### src/rtl/bip_pkg.sv
// bip_pkg: opcode map, datapath select encodings and FSM states for the BIP fetch/decode unit
package bip_pkg;

   localparam int OPC_WIDTH = 5;

   localparam logic [OPC_WIDTH-1:0] OPC_HALT = 5'b00000;
   localparam logic [OPC_WIDTH-1:0] OPC_STO  = 5'b00001;
   localparam logic [OPC_WIDTH-1:0] OPC_LD   = 5'b00010;
   localparam logic [OPC_WIDTH-1:0] OPC_LDI  = 5'b00011;
   localparam logic [OPC_WIDTH-1:0] OPC_ADD  = 5'b00100;
   localparam logic [OPC_WIDTH-1:0] OPC_ADDI = 5'b00101;
   localparam logic [OPC_WIDTH-1:0] OPC_SUB  = 5'b00110;
   localparam logic [OPC_WIDTH-1:0] OPC_SUBI = 5'b00111;

   localparam logic [1:0] SEL_A_RAM = 2'd0;
   localparam logic [1:0] SEL_A_IMM = 2'd1;
   localparam logic [1:0] SEL_A_ALU = 2'd2;

   localparam logic SEL_B_RAM = 1'b0;
   localparam logic SEL_B_IMM = 1'b1;

   typedef enum logic [1:0] {
      ST_FETCH = 2'd0,
      ST_EXEC  = 2'd1,
      ST_HALT  = 2'd2
   } state_t;

endpackage

### src/rtl/bip_decoder.sv
// bip_decoder: combinational opcode to datapath-control decode
module bip_decoder
   import bip_pkg::*;
(
   input  logic [OPC_WIDTH-1:0] i_opc,
   output logic [1:0]           o_sel_a,
   output logic                 o_sel_b,
   output logic                 o_op_sub,
   output logic                 o_wr_acc,
   output logic                 o_rd_ram,
   output logic                 o_wr_ram,
   output logic                 o_is_halt,
   output logic                 o_illegal
);

   // map each opcode to its control set; anything unlisted is an illegal NOP
   always_comb begin
      o_sel_a   = SEL_A_RAM;
      o_sel_b   = SEL_B_RAM;
      o_op_sub  = 1'b0;
      o_wr_acc  = 1'b0;
      o_rd_ram  = 1'b0;
      o_wr_ram  = 1'b0;
      o_is_halt = 1'b0;
      o_illegal = 1'b0;
      case (i_opc)
         OPC_HALT: o_is_halt = 1'b1;
         OPC_STO:  o_wr_ram  = 1'b1;
         OPC_LD: begin
            o_rd_ram = 1'b1;
            o_sel_a  = SEL_A_RAM;
            o_wr_acc = 1'b1;
         end
         OPC_LDI: begin
            o_sel_a  = SEL_A_IMM;
            o_wr_acc = 1'b1;
         end
         OPC_ADD: begin
            o_rd_ram = 1'b1;
            o_sel_a  = SEL_A_ALU;
            o_sel_b  = SEL_B_RAM;
            o_wr_acc = 1'b1;
         end
         OPC_ADDI: begin
            o_sel_a  = SEL_A_ALU;
            o_sel_b  = SEL_B_IMM;
            o_wr_acc = 1'b1;
         end
         OPC_SUB: begin
            o_rd_ram = 1'b1;
            o_sel_a  = SEL_A_ALU;
            o_sel_b  = SEL_B_RAM;
            o_op_sub = 1'b1;
            o_wr_acc = 1'b1;
         end
         OPC_SUBI: begin
            o_sel_a  = SEL_A_ALU;
            o_sel_b  = SEL_B_IMM;
            o_op_sub = 1'b1;
            o_wr_acc = 1'b1;
         end
         default: o_illegal = 1'b1;
      endcase
   end

endmodule

### src/rtl/bip_fetch_control.sv
// bip_fetch_control: two-cycle fetch/exec FSM owning PC, HALT and the registered control strobes
module bip_fetch_control
   import bip_pkg::*;
#(
   parameter int PC_WIDTH    = 11,
   parameter int INSTR_WIDTH = 16,
   parameter int CNT_WIDTH   = 16
) (
   input  logic                   clk,
   input  logic                   rst,
   input  logic                   run,
   output logic [PC_WIDTH-1:0]    prog_addr,
   input  logic [INSTR_WIDTH-1:0] prog_data,
   output logic [PC_WIDTH-1:0]    operand,
   output logic [1:0]             sel_a,
   output logic                   sel_b,
   output logic                   op_sub,
   output logic                   wr_acc,
   output logic                   rd_ram,
   output logic                   wr_ram,
   output logic                   halted,
   output logic                   illegal_op,
   output logic [CNT_WIDTH-1:0]   instr_count
);

   state_t                r_state;
   logic [PC_WIDTH-1:0]   r_pc;
   logic [CNT_WIDTH-1:0]  r_cnt;
   logic [PC_WIDTH-1:0]   r_operand;
   logic [1:0]            r_sel_a;
   logic                  r_sel_b;
   logic                  r_op_sub;
   logic                  r_wr_acc;
   logic                  r_rd_ram;
   logic                  r_wr_ram;
   logic                  r_halted;
   logic                  r_illegal;

   logic [1:0]            w_sel_a;
   logic                  w_sel_b;
   logic                  w_op_sub;
   logic                  w_wr_acc;
   logic                  w_rd_ram;
   logic                  w_wr_ram;
   logic                  w_is_halt;
   logic                  w_illegal;

   bip_decoder u_dec (
      .i_opc    (prog_data[INSTR_WIDTH-1 -: OPC_WIDTH]),
      .o_sel_a  (w_sel_a),
      .o_sel_b  (w_sel_b),
      .o_op_sub (w_op_sub),
      .o_wr_acc (w_wr_acc),
      .o_rd_ram (w_rd_ram),
      .o_wr_ram (w_wr_ram),
      .o_is_halt(w_is_halt),
      .o_illegal(w_illegal)
   );

   // FSM plus output stage: controls are captured from the word decoded in EXEC and last one cycle
   always_ff @(posedge clk) begin
      if (rst) begin
         r_state   <= ST_FETCH;
         r_pc      <= '0;
         r_cnt     <= '0;
         r_operand <= '0;
         r_sel_a   <= '0;
         r_sel_b   <= 1'b0;
         r_op_sub  <= 1'b0;
         r_wr_acc  <= 1'b0;
         r_rd_ram  <= 1'b0;
         r_wr_ram  <= 1'b0;
         r_halted  <= 1'b0;
         r_illegal <= 1'b0;
      end else begin
         r_sel_a   <= '0;
         r_sel_b   <= 1'b0;
         r_op_sub  <= 1'b0;
         r_wr_acc  <= 1'b0;
         r_rd_ram  <= 1'b0;
         r_wr_ram  <= 1'b0;
         r_illegal <= 1'b0;
         case (r_state)
            ST_FETCH: r_state <= run ? ST_EXEC : ST_FETCH;
            ST_EXEC: begin
               r_sel_a   <= w_sel_a;
               r_sel_b   <= w_sel_b;
               r_op_sub  <= w_op_sub;
               r_wr_acc  <= w_wr_acc;
               r_rd_ram  <= w_rd_ram;
               r_wr_ram  <= w_wr_ram;
               r_illegal <= w_illegal;
               r_operand <= prog_data[PC_WIDTH-1:0];
               r_cnt     <= r_cnt + 1'b1;
               r_halted  <= w_is_halt;
               r_state   <= w_is_halt ? ST_HALT : ST_FETCH;
               r_pc      <= w_is_halt ? r_pc : r_pc + 1'b1;
            end
            default: r_state <= ST_HALT;
         endcase
      end
   end

   assign prog_addr   = r_pc;
   assign operand     = r_operand;
   assign sel_a       = r_sel_a;
   assign sel_b       = r_sel_b;
   assign op_sub      = r_op_sub;
   assign wr_acc      = r_wr_acc;
   assign rd_ram      = r_rd_ram;
   assign wr_ram      = r_wr_ram;
   assign halted      = r_halted;
   assign illegal_op  = r_illegal;
   assign instr_count = r_cnt;

endmodule

### config.mk
export PLATFORM = asap7
export DESIGN_NAME = bip_fetch_control
export DESIGN_NICKNAME = d
export VERILOG_FILES = /design/src/rtl/bip_pkg.sv /design/src/rtl/bip_decoder.sv /design/src/rtl/bip_fetch_control.sv
export SDC_FILE = /design/constraint.sdc
export NUM_CORES = 1
export LEC_CHECK = 0
export BUFFER_PORTS_ARGS = -buffer_cell BUFx2_ASAP7_75t_R
export CORE_MARGIN = 2
export CORE_UTILIZATION = 55
export CORNER = BC
export CTS_BUF_LIST = BUFx16f_ASAP7_75t_R
export CTS_CLUSTER_DIAMETER = 8
export DETAILED_ROUTE_END_ITERATION = 12
export PLACE_DENSITY = 0.92
export SYNTH_ARGS = -nofsm -noshare
export SYNTH_HDL_FRONTEND = slang
export SYNTH_SLANG_ARGS = --single-unit
export TNS_END_PERCENT = 10
### constraint.sdc
# times in ps, capacitances in fF
create_clock -name clk -period 330 [get_ports clk]
set_input_delay 66 -clock clk [delete_from_list [all_inputs] [get_ports clk]]
set_output_delay 66 -clock clk [all_outputs]
set_load 5 [all_outputs]
==> results of run 1 <==
## per-layer routing
layer  vias up  GRT usage (%)  wire length (um)
M7           -              0                 0
M6           0              0                 0
M5           0           1.56                20
M4          27           3.06                99
M3         185           11.4               315
M2        1320           14.5               271
M1        1003              -                 -
## power breakdown
part	internal, mW	leakage [nW]	switching (mW)	total, mW
logic	0.0224	15.2	0.0278	0.0502
clock network	0.144	1.83	0.0939	0.238
registers	0.233	8.04	0.00336	0.236
## sequential cells by signal, summed over array words and instances, names as in the netlist
register,count
halted,1
illegal_op,1
instr_count,16
op_sub,1
operand,11
prog_addr,11
r_state,2
rd_ram,1
sel_a,2
sel_b,1
wr_acc,1
wr_ram,1
## per-stage QoR
| stage | utilization (%) | worst slack (ps) | instance area (um^2) |
|---|---|---|---|
| floorplan | - | 136 | 32.7 |
| global placement | 69.1 | 97.7 | 38.4 |
| detailed placement | 69.1 | 94.2 | 38.4 |
| CTS | 72.5 | 131 | 40.2 |
| global route | 72.5 | 126 | 40.2 |
| finish | 72.5 | 129 | 40.2 |
## cell families (layout without fill, tap and decap cells)
family | Yosys count | after routing
AOI/OAI and AO/OA | 53 | 53
and+or+nand+nor | 83 | 83
xor gates and xnor gates | 4 | 4
DFF | 49 | 49
buffers and inverters | 69 | 133
## Yosys cell counts (all sizes together)
cell type | instances | area (um^2)
INV | 57 | 2.51
AND3 | 15 | 1.31
NAND3 | 1 | 0.160
BUF | 12 | 0.904
AND4 | 5 | 0.525
NOR3 | 2 | 0.321
AO21 | 24 | 2.10
NAND2 | 2 | 0.175
NOR2 | 13 | 1.14
OR4 | 11 | 1.14
OAI21 | 2 | 0.233
OR5 | 2 | 0.233
DFFHQN | 49 | 14.3
OA211 | 15 | 1.75
OA21 | 5 | 0.510
OR3 | 11 | 1.04
OR2 | 3 | 0.262
XNOR2 | 4 | 0.642
AND5 | 11 | 1.46
AND2 | 7 | 0.612
AOI21 | 2 | 0.233
AO31 | 5 | 1.17
## how the worst max path moves through the flow
stage,cells after the start,end,start,slack (ps)
final,5,prog_addr[7],rst,129
after CTS,5,prog_addr[7],rst,131
after global routing,2,prog_addr[3],prog_addr[3],126
after global placement,5,prog_addr[7],rst,98
after detailed placement,5,prog_addr[7],rst,94
after floorplan,4,prog_addr[4],prog_data[12],136
## worst reg2reg max path, stage by stage (launching register included)
cell,delay (ps)
DFFHQNx1,49
INVx2,36
AND5x1,46
AND5x1,32
OA211x2,19
## final cells by class
| type | instances | share of cell area [%] |
|---|---|---|
| tap | 54 | 3.91 |
| clock inverter | 3 | 0.652 |
| sequential | 49 | 35.5 |
| timing repair buffer | 68 | 12.4 |
| inverter | 57 | 6.23 |
| clock buffer | 5 | 3.99 |
| multi-input combinational | 140 | 37.3 |
==> flow_summary.toml, run 1 <==
[yosys]
syn-cell-area_um2 = 32.7
syn_nets = 277
ys_seq_elements = 49
syn_inst = 258
synth_comb_area_leader = "simple AND/OR/NAND/NOR gates"
synthXorXnorAreaFrac_pct = 1.96
synth_adder_area_share_pct = 0
seq_area_frac_synth_pct = 43.7
synth_compound_area_share_pct = 18.3
ys_warn_count = 1
synth-simple-area-share_pct = 25.6
synth.distinct_cells = 29
postSynthAreaPerCell_um2 = 0.127

[flow_run]
cap_violations = 0

[setup_path]
cp.required_ps = 353
path_max_fanout = 18
crit_slowest_cell = "INVx1"
path_cells = "BUFx2 > INVx1 > BUFx3 > AND5x1 > AO21x1"
timing.critical_path.max_delay_family = "buffers and inverters"
cp_num_buf_inv = 3
start_kind = "input port"
critical_path_arrival_ps = 224
cp_slowest_stage_delay_ps = 50
reg2reg_depth = 4
r2r_start = "r_state[0]"
worstSetupPathType = "input port to flop"
crit_path_end_kind = "flop"
rrSetupSlack_ps = 139
reg2reg_to = "instr_count[14]"

[final_layout]
final_cell_mix = "BUFx2 (65), INVx1 (56), DFFHQNx1 (49)"
fillers = 262
stdcell_count = 376
regArea_um2 = 14.3
drive_gt1_share_pct = 37.9
multi_input_area_um2 = 15.0
syn2layout_area_growth_pct = 23.0
final_nets = 340
n_antenna_cell = 0
layout_commonest_cell = "BUFx2"

[timing]
tightest_slew_ps = 88.9
timing.final.crit_share_pct = 60.8
clock_skew_ps = 3.23
hold_viol = 0
min_period_ps = 201
holdWs_ps = 40.4
fmax_ghz = 4.99
setup_viol = 0
fin_tns_setup_ps = 0
report.final.slew_viol_count = 0
rsz0062_at_grt = "no"
slew_headroom_pct = 72.2

[clock_tree]
cts_tree = "done"
hold_buffers = 0
cts_buffers = 5
cts_sinks = 49
clockBufferDepth = 2
htree_levels = 2
insertion_delay_ps = 33
path_clk_slew_ps = 11
cts_root_buf = "BUFx16f"
ctsResizeCount = 0
cts_setup_buffers = 0

[die]
rows = 27
core_um2 = 55.5
die-area_um2 = 137
die_w_um = 11.7
die_h_um = 11.7
io_pins = 66
start_util_pct = 58.9

[global_route]
grt_max_degree = 22
grt_pass1_wl_um = 1120
track_usage_pct = 6.26
overflow = 0
grt_pass1_vias = 2261

[pwr]
power.leakage_nw = 25.0
power_density_nw_per_um2 = 13000
ir_drop_mv = 4.11
fin_total_pwr_uw = 524

[route]
firstDrtPassIters = 3
routedWlPerCell_um = 1.88
via_count = 2535
wirelength_um = 706
ant_nets = 0
drtIter0Drc = 129
viasPerCell = 6.74
drcViolationCount = 0

[place]
place_inst = 368
io_buffers = 65
gp_congestion = 0.543
hpwl_um = 539

[worst_hold_path]
holdPathEnd = "prog_addr[9]"
min_delay_path_depth = 1
min_from = "prog_addr[9]"
min_path_type = "flop to flop"

[status]
status = "completed"
Note: power is estimated with default switching activity, not from simulation.
==> inputs of run 2 (changes only) <==
Settings changed: ABC_AREA set to 1, CORE_UTILIZATION 55 to 49, PLACE_DENSITY 0.92 to 0.87.
Clock period 330 ps to 170 ps, I/O delays scaled along.
==> flow_summary.toml, run 2 <==
[status]
status = "completed"

[timing]
min_period_ps = 163
fmax_ghz = 6.12
tightest_slew_ps = 51.7
setup_viol = 0
slew_headroom_pct = 83.8
hold_viol = 0
rsz0062_at_grt = "no"
report.final.slew_viol_count = 0
clock_skew_ps = 2.03
timing.final.crit_share_pct = 96.1
fin_tns_setup_ps = 0

[final_layout]
largest_register_ffs = 16
regArea_um2 = 14.3
multi_input_area_um2 = 15.7
fillers = 370
final_nets = 379
final_cell_mix = "BUFx2 (65), INVx1 (63), DFFHQNx1 (49)"
syn2layout_area_growth_pct = 27.4
layout_commonest_cell = "BUFx2"
drive_gt1_share_pct = 39.9
stdcell_count = 421
n_antenna_cell = 0
final_util_pct = 64.4

[setup_path]
path_cells = "NOR2x1 > NAND2x2 > NOR2x2 > BUFx3 > NAND2x1 > OAI21x1 > AOI21x1"
crit_path_end_kind = "flop"
cp_num_buf_inv = 1
cp_slowest_stage_delay_ps = 42
crit_slowest_cell = "DFFHQNx1"
timing.critical_path.max_delay_family = "simple AND/OR/NAND/NOR gates"
worstSetupPathType = "flop to flop"
start_kind = "flop"
path_max_fanout = 5
cp.required_ps = 192
critical_path_arrival_ps = 186

[place]
gp_congestion = 0.548
hpwl_um = 545
place_inst = 411
io_buffers = 65

[yosys]
synth_most_common_cell = "INVx1"
ys_warn_count = 1
seq_area_frac_synth_pct = 42.5
syn-cell-area_um2 = 33.6
synth_ff_type = "DFFHQNx1"
synth_top_area_share_pct = 42.5
syn_inst = 278
synth_largest_area_cell = "DFFHQNx1"
ys_top_cells_by_area = "DFFHQNx1 (43%), NOR2x1 (9.1%), OA21x2 (8.8%)"
synth.distinct_cells = 25
postSynthAreaPerCell_um2 = 0.121
syn_nets = 297
ys_seq_elements = 49
synth_common_cells = "INVx1 (63), DFFHQNx1 (49), NOR2x1 (35), OA21x2 (29), NAND2x1 (21)"
async_reset_ff_share_pct = 0

[die]
core_um2 = 66.5
start_util_pct = 50.5
die_w_um = 12.3
rows = 30
die-area_um2 = 151
io_pins = 66
die_h_um = 12.3

[clock_tree]
cts_setup_buffers = 0
hold_buffers = 0
cts_root_buf = "BUFx16f"
ctsResizeCount = 0
clockBufferDepth = 2
insertion_delay_ps = 32
cts_sinks = 49
path_clk_slew_ps = 10
htree_levels = 2
cts_buffers = 5
cts_tree = "done"

[global_route]
grt_pass1_wl_um = 1090
grt_pass1_vias = 2380
track_usage_pct = 5.49
grt_max_degree = 24
overflow = 0

[pwr]
ir_drop_mv = 6.93
power.leakage_nw = 27.1
power_density_nw_per_um2 = 23500
fin_total_pwr_mw = 1.01

[route]
drtIter0Drc = 53
routedWlPerCell_um = 1.55
via_count = 2386
firstDrtPassIters = 4
ant_nets = 0
wirelength_um = 651
drcViolationCount = 0
viasPerCell = 5.67

[flow_run]
cap_violations = 0

[worst_hold_path]
min_path_type = "input port to flop"
run 2: changes by cell type after synthesis, moves of 13 or more:
cell,delta
OA21x2,+24
NOR2x1,+22
NAND2x1,+19
AO21x1,-16
OA211x2,-13
run 2: final timing paths:
check        depth (start not counted)  slack, ps            from        endpoint
min reg2reg                          1         40  instr_count[8]  instr_count[8]
min                                  2         13             run      r_state[0]
max reg2reg                          7          7  instr_count[0]  instr_count[9]
max                                  7          7  instr_count[0]  instr_count[9]
run 2: metal layers:
layer | GRT usage, % | up-vias | routed length, um
M7 | 0 | - | 0
M6 | 0 | 0 | 0
M5 | 2.63 | 0 | 48
M4 | 2.49 | 47 | 55
M3 | 10.8 | 111 | 316
M2 | 10.9 | 1215 | 231
M1 | - | 1013 | -
run 2: logic make-up (layout without fill, tap and decap cells):
| kind of cell | after synthesis | in the layout | share of synthesized area [%] |
|---|---|---|---|
| AOI/OAI and AO/OA | 60 | 60 | 18.9 |
| buffers and inverters | 73 | 156 | 10.6 |
| DFF | 49 | 49 | 42.5 |
| and+or+nand+nor | 96 | 96 | 28.0 |
run 2: metrics by stage:
step           instance area, um^2  setup slack (ps)  hold slack, ps
3_3_place_gp                  40.8             -1.89            39.2
2_1_floorplan                 33.6             -4.45            34.0
6_report                      42.8              6.68            12.6
3_5_place_dp                  40.8             -2.86            40.5
4_1_cts                       42.6              5.80            13.2
5_1_grt                       42.8            0.0167            12.4
run 2: worst reg2reg max path, stage by stage, from the launching register on:
cell,delay (ps)
DFFHQNx1,42
NOR2x1,22
NAND2x2,20
NOR2x2,18
BUFx3,19
NAND2x1,12
OAI21x1,10
AOI21x1,10
run 2: cell type report:
class | count | share of cell area, %
multi-input combinational | 156 | 36.8
clock buffer | 5 | 3.75
inverter | 66 | 6.95
timing repair buffer | 82 | 14.5
tap | 60 | 4.09
clock inverter | 3 | 0.511
sequential | 49 | 33.4
run 2: where the power goes:
group | switching, mW | internal [mW] | total (mW)
clock network | 0.173 | 0.276 | 0.450
logic | 0.0587 | 0.0431 | 0.102
registers | 0.00456 | 0.450 | 0.455
==> inputs of run 3 (changes only) <==
Settings changed: CORE_UTILIZATION 49 to 54, PLACE_DENSITY 0.87 to 0.9.
Clock period 170 ps to 160 ps, I/O delays scaled along.
==> flow_summary.toml, run 3 (same netlist as run 2, synthesis figures left out) <==
[global_route]
grt_max_degree = 34
overflow = 0
grt_pass1_wl_um = 1120
track_usage_pct = 6.10
grt_pass1_vias = 2513

[clock_tree]
htree_levels = 2
cts_sinks = 49
cts_root_buf = "BUFx16f"
cts_buffers = 5
cts_tree = "done"
clockBufferDepth = 2
insertion_delay_ps = 32
path_clk_slew_ps = 9

[setup_path]
rrSetupSlack_ps = 0.1
cp.required_ps = 185
crit_path_end_kind = "flop"
path_max_fanout = 5
worstSetupPathType = "flop to flop"
start_kind = "flop"
critical_path_arrival_ps = 185

[place]
hpwl_um = 577
io_buffers = 65
gp_congestion = 0.538

[route]
ant_nets = 0
via_count = 2483
firstDrtPassIters = 2
wirelength_um = 695
drcViolationCount = 0
drtIter0Drc = 24
routedWlPerCell_um = 1.62
viasPerCell = 5.77

[pwr]
internal-power_uw = 820
power.leakage_nw = 29.0
seqPwrFrac_pct = 45.3
p_sw_uw = 248
swShare_pct = 23.2
pwr-share-clk_pct = 43.8
p_comb_share_pct = 10.9
power_density_nw_per_um2 = 24200
ir_drop_mv = 9.38

[final_layout]
final_util_pct = 74.5
layout_commonest_cell = "BUFx2"
n_antenna_cell = 0
syn2layout_area_growth_pct = 31.3
multi_input_area_um2 = 15.8
final_nets = 393
fillers = 298
drive_gt1_share_pct = 42.5
largest_register_ffs = 16
final_cell_mix = "BUFx2 (65), INVx1 (63), DFFHQNx1 (49)"
regArea_um2 = 14.3

[timing]
timing.final.crit_share_pct = 99.9
tightest_slew_ps = 50.5
fmax_ghz = 6.25
min_period_ps = 160
setup_viol = 0
rsz0062_at_grt = "yes"
report.final.slew_viol_count = 0
clock_skew_ps = 2.30
fin_tns_setup_ps = 0
slew_headroom_pct = 84.2
hold_viol = 0
holdWs_ps = 11.5

[die]
die_h_um = 11.9
die_w_um = 11.9
io_pins = 66
die-area_um2 = 141
rows = 28
core_um2 = 59.2
start_util_pct = 56.7

[flow_run]
cap_violations = 0

[status]
status = "completed"

[worst_hold_path]
min_path_type = "input port to flop"
## run 3: cell count changes in the layout (fill, tap and decap cells not counted), sizes merged
cell / change
BUF: +14
INV: -1
## run 3: power by group through the flow
| stage | Combinational, mW | Clock [mW] | Sequential [mW] |
|---|---|---|---|
| 4_1_cts | 0.115 | 0.468 | 0.484 |
| 2_1_floorplan | 0.0776 | 0 | 0.496 |
| 3_3_place_gp | 0.113 | 0 | 0.495 |
| 6_report | 0.116 | 0.469 | 0.484 |
| 5_1_grt | 0.121 | 0.483 | 0.483 |
| 3_5_place_dp | 0.115 | 0 | 0.496 |
## run 3: metrics by stage
step	cell area [um^2]	cells	worst slack (ps)	power [mW]
floorplan	33.6	278	-14.4	0.573
global placement	42.1	421	-4.25	0.609
detailed placement	42.1	421	-6.17	0.611
CTS	43.8	428	1.47	1.07
global route	44.1	430	-3.35	1.09
finish	44.1	430	0.115	1.07
## run 3: path summary, 6_finish.rpt
check / cells after the start / to / startpoint
worst max-delay path: 7 / prog_addr[7] / r_state[1]
worst max register to register: 7 / prog_addr[7] / r_state[1]
worst min-delay path: 2 / r_state[0] / run
worst min register to register: 2 / instr_count[10] / instr_count[10]
## run 3: area by class of cell
class                   count  share of cell area [%]
clock inverters             2                   0.298
flip-flops and latches     49                    32.4
well taps                  56                    3.70
repair buffers             96                    17.3
multi-input cells         156                    35.9
clock buffers               5                    3.64
inverters                  66                    6.74
## run 3: critical path, stage by stage (launching register included)
cell	delay, ps
DFFHQNx1	44
INVx3	9
NOR2x2	13
OAI21x1	25
INVx4	17
AND3x4	25
NOR2x2	9
NOR2x2	7
## run 3: metal layers
layer	global-route usage (%)	wire length, um	up-vias	share of wire, %
M7	0	0	-	0
M6	0	0	0	0
M5	3.57	68	0	9.8
M4	2.84	61	50	8.8
M3	12.5	333	126	48
M2	10.9	231	1267	33
M1	-	-	1040	-
## run 3: repair_timing
| action | CTS | global route |
|---|---|---|
| gates resized for setup | 0 | 2 |
| hold buffers | 0 | 0 |
| setup endpoints to repair | 0 | 11 |
| setup buffers | 0 | 2 |
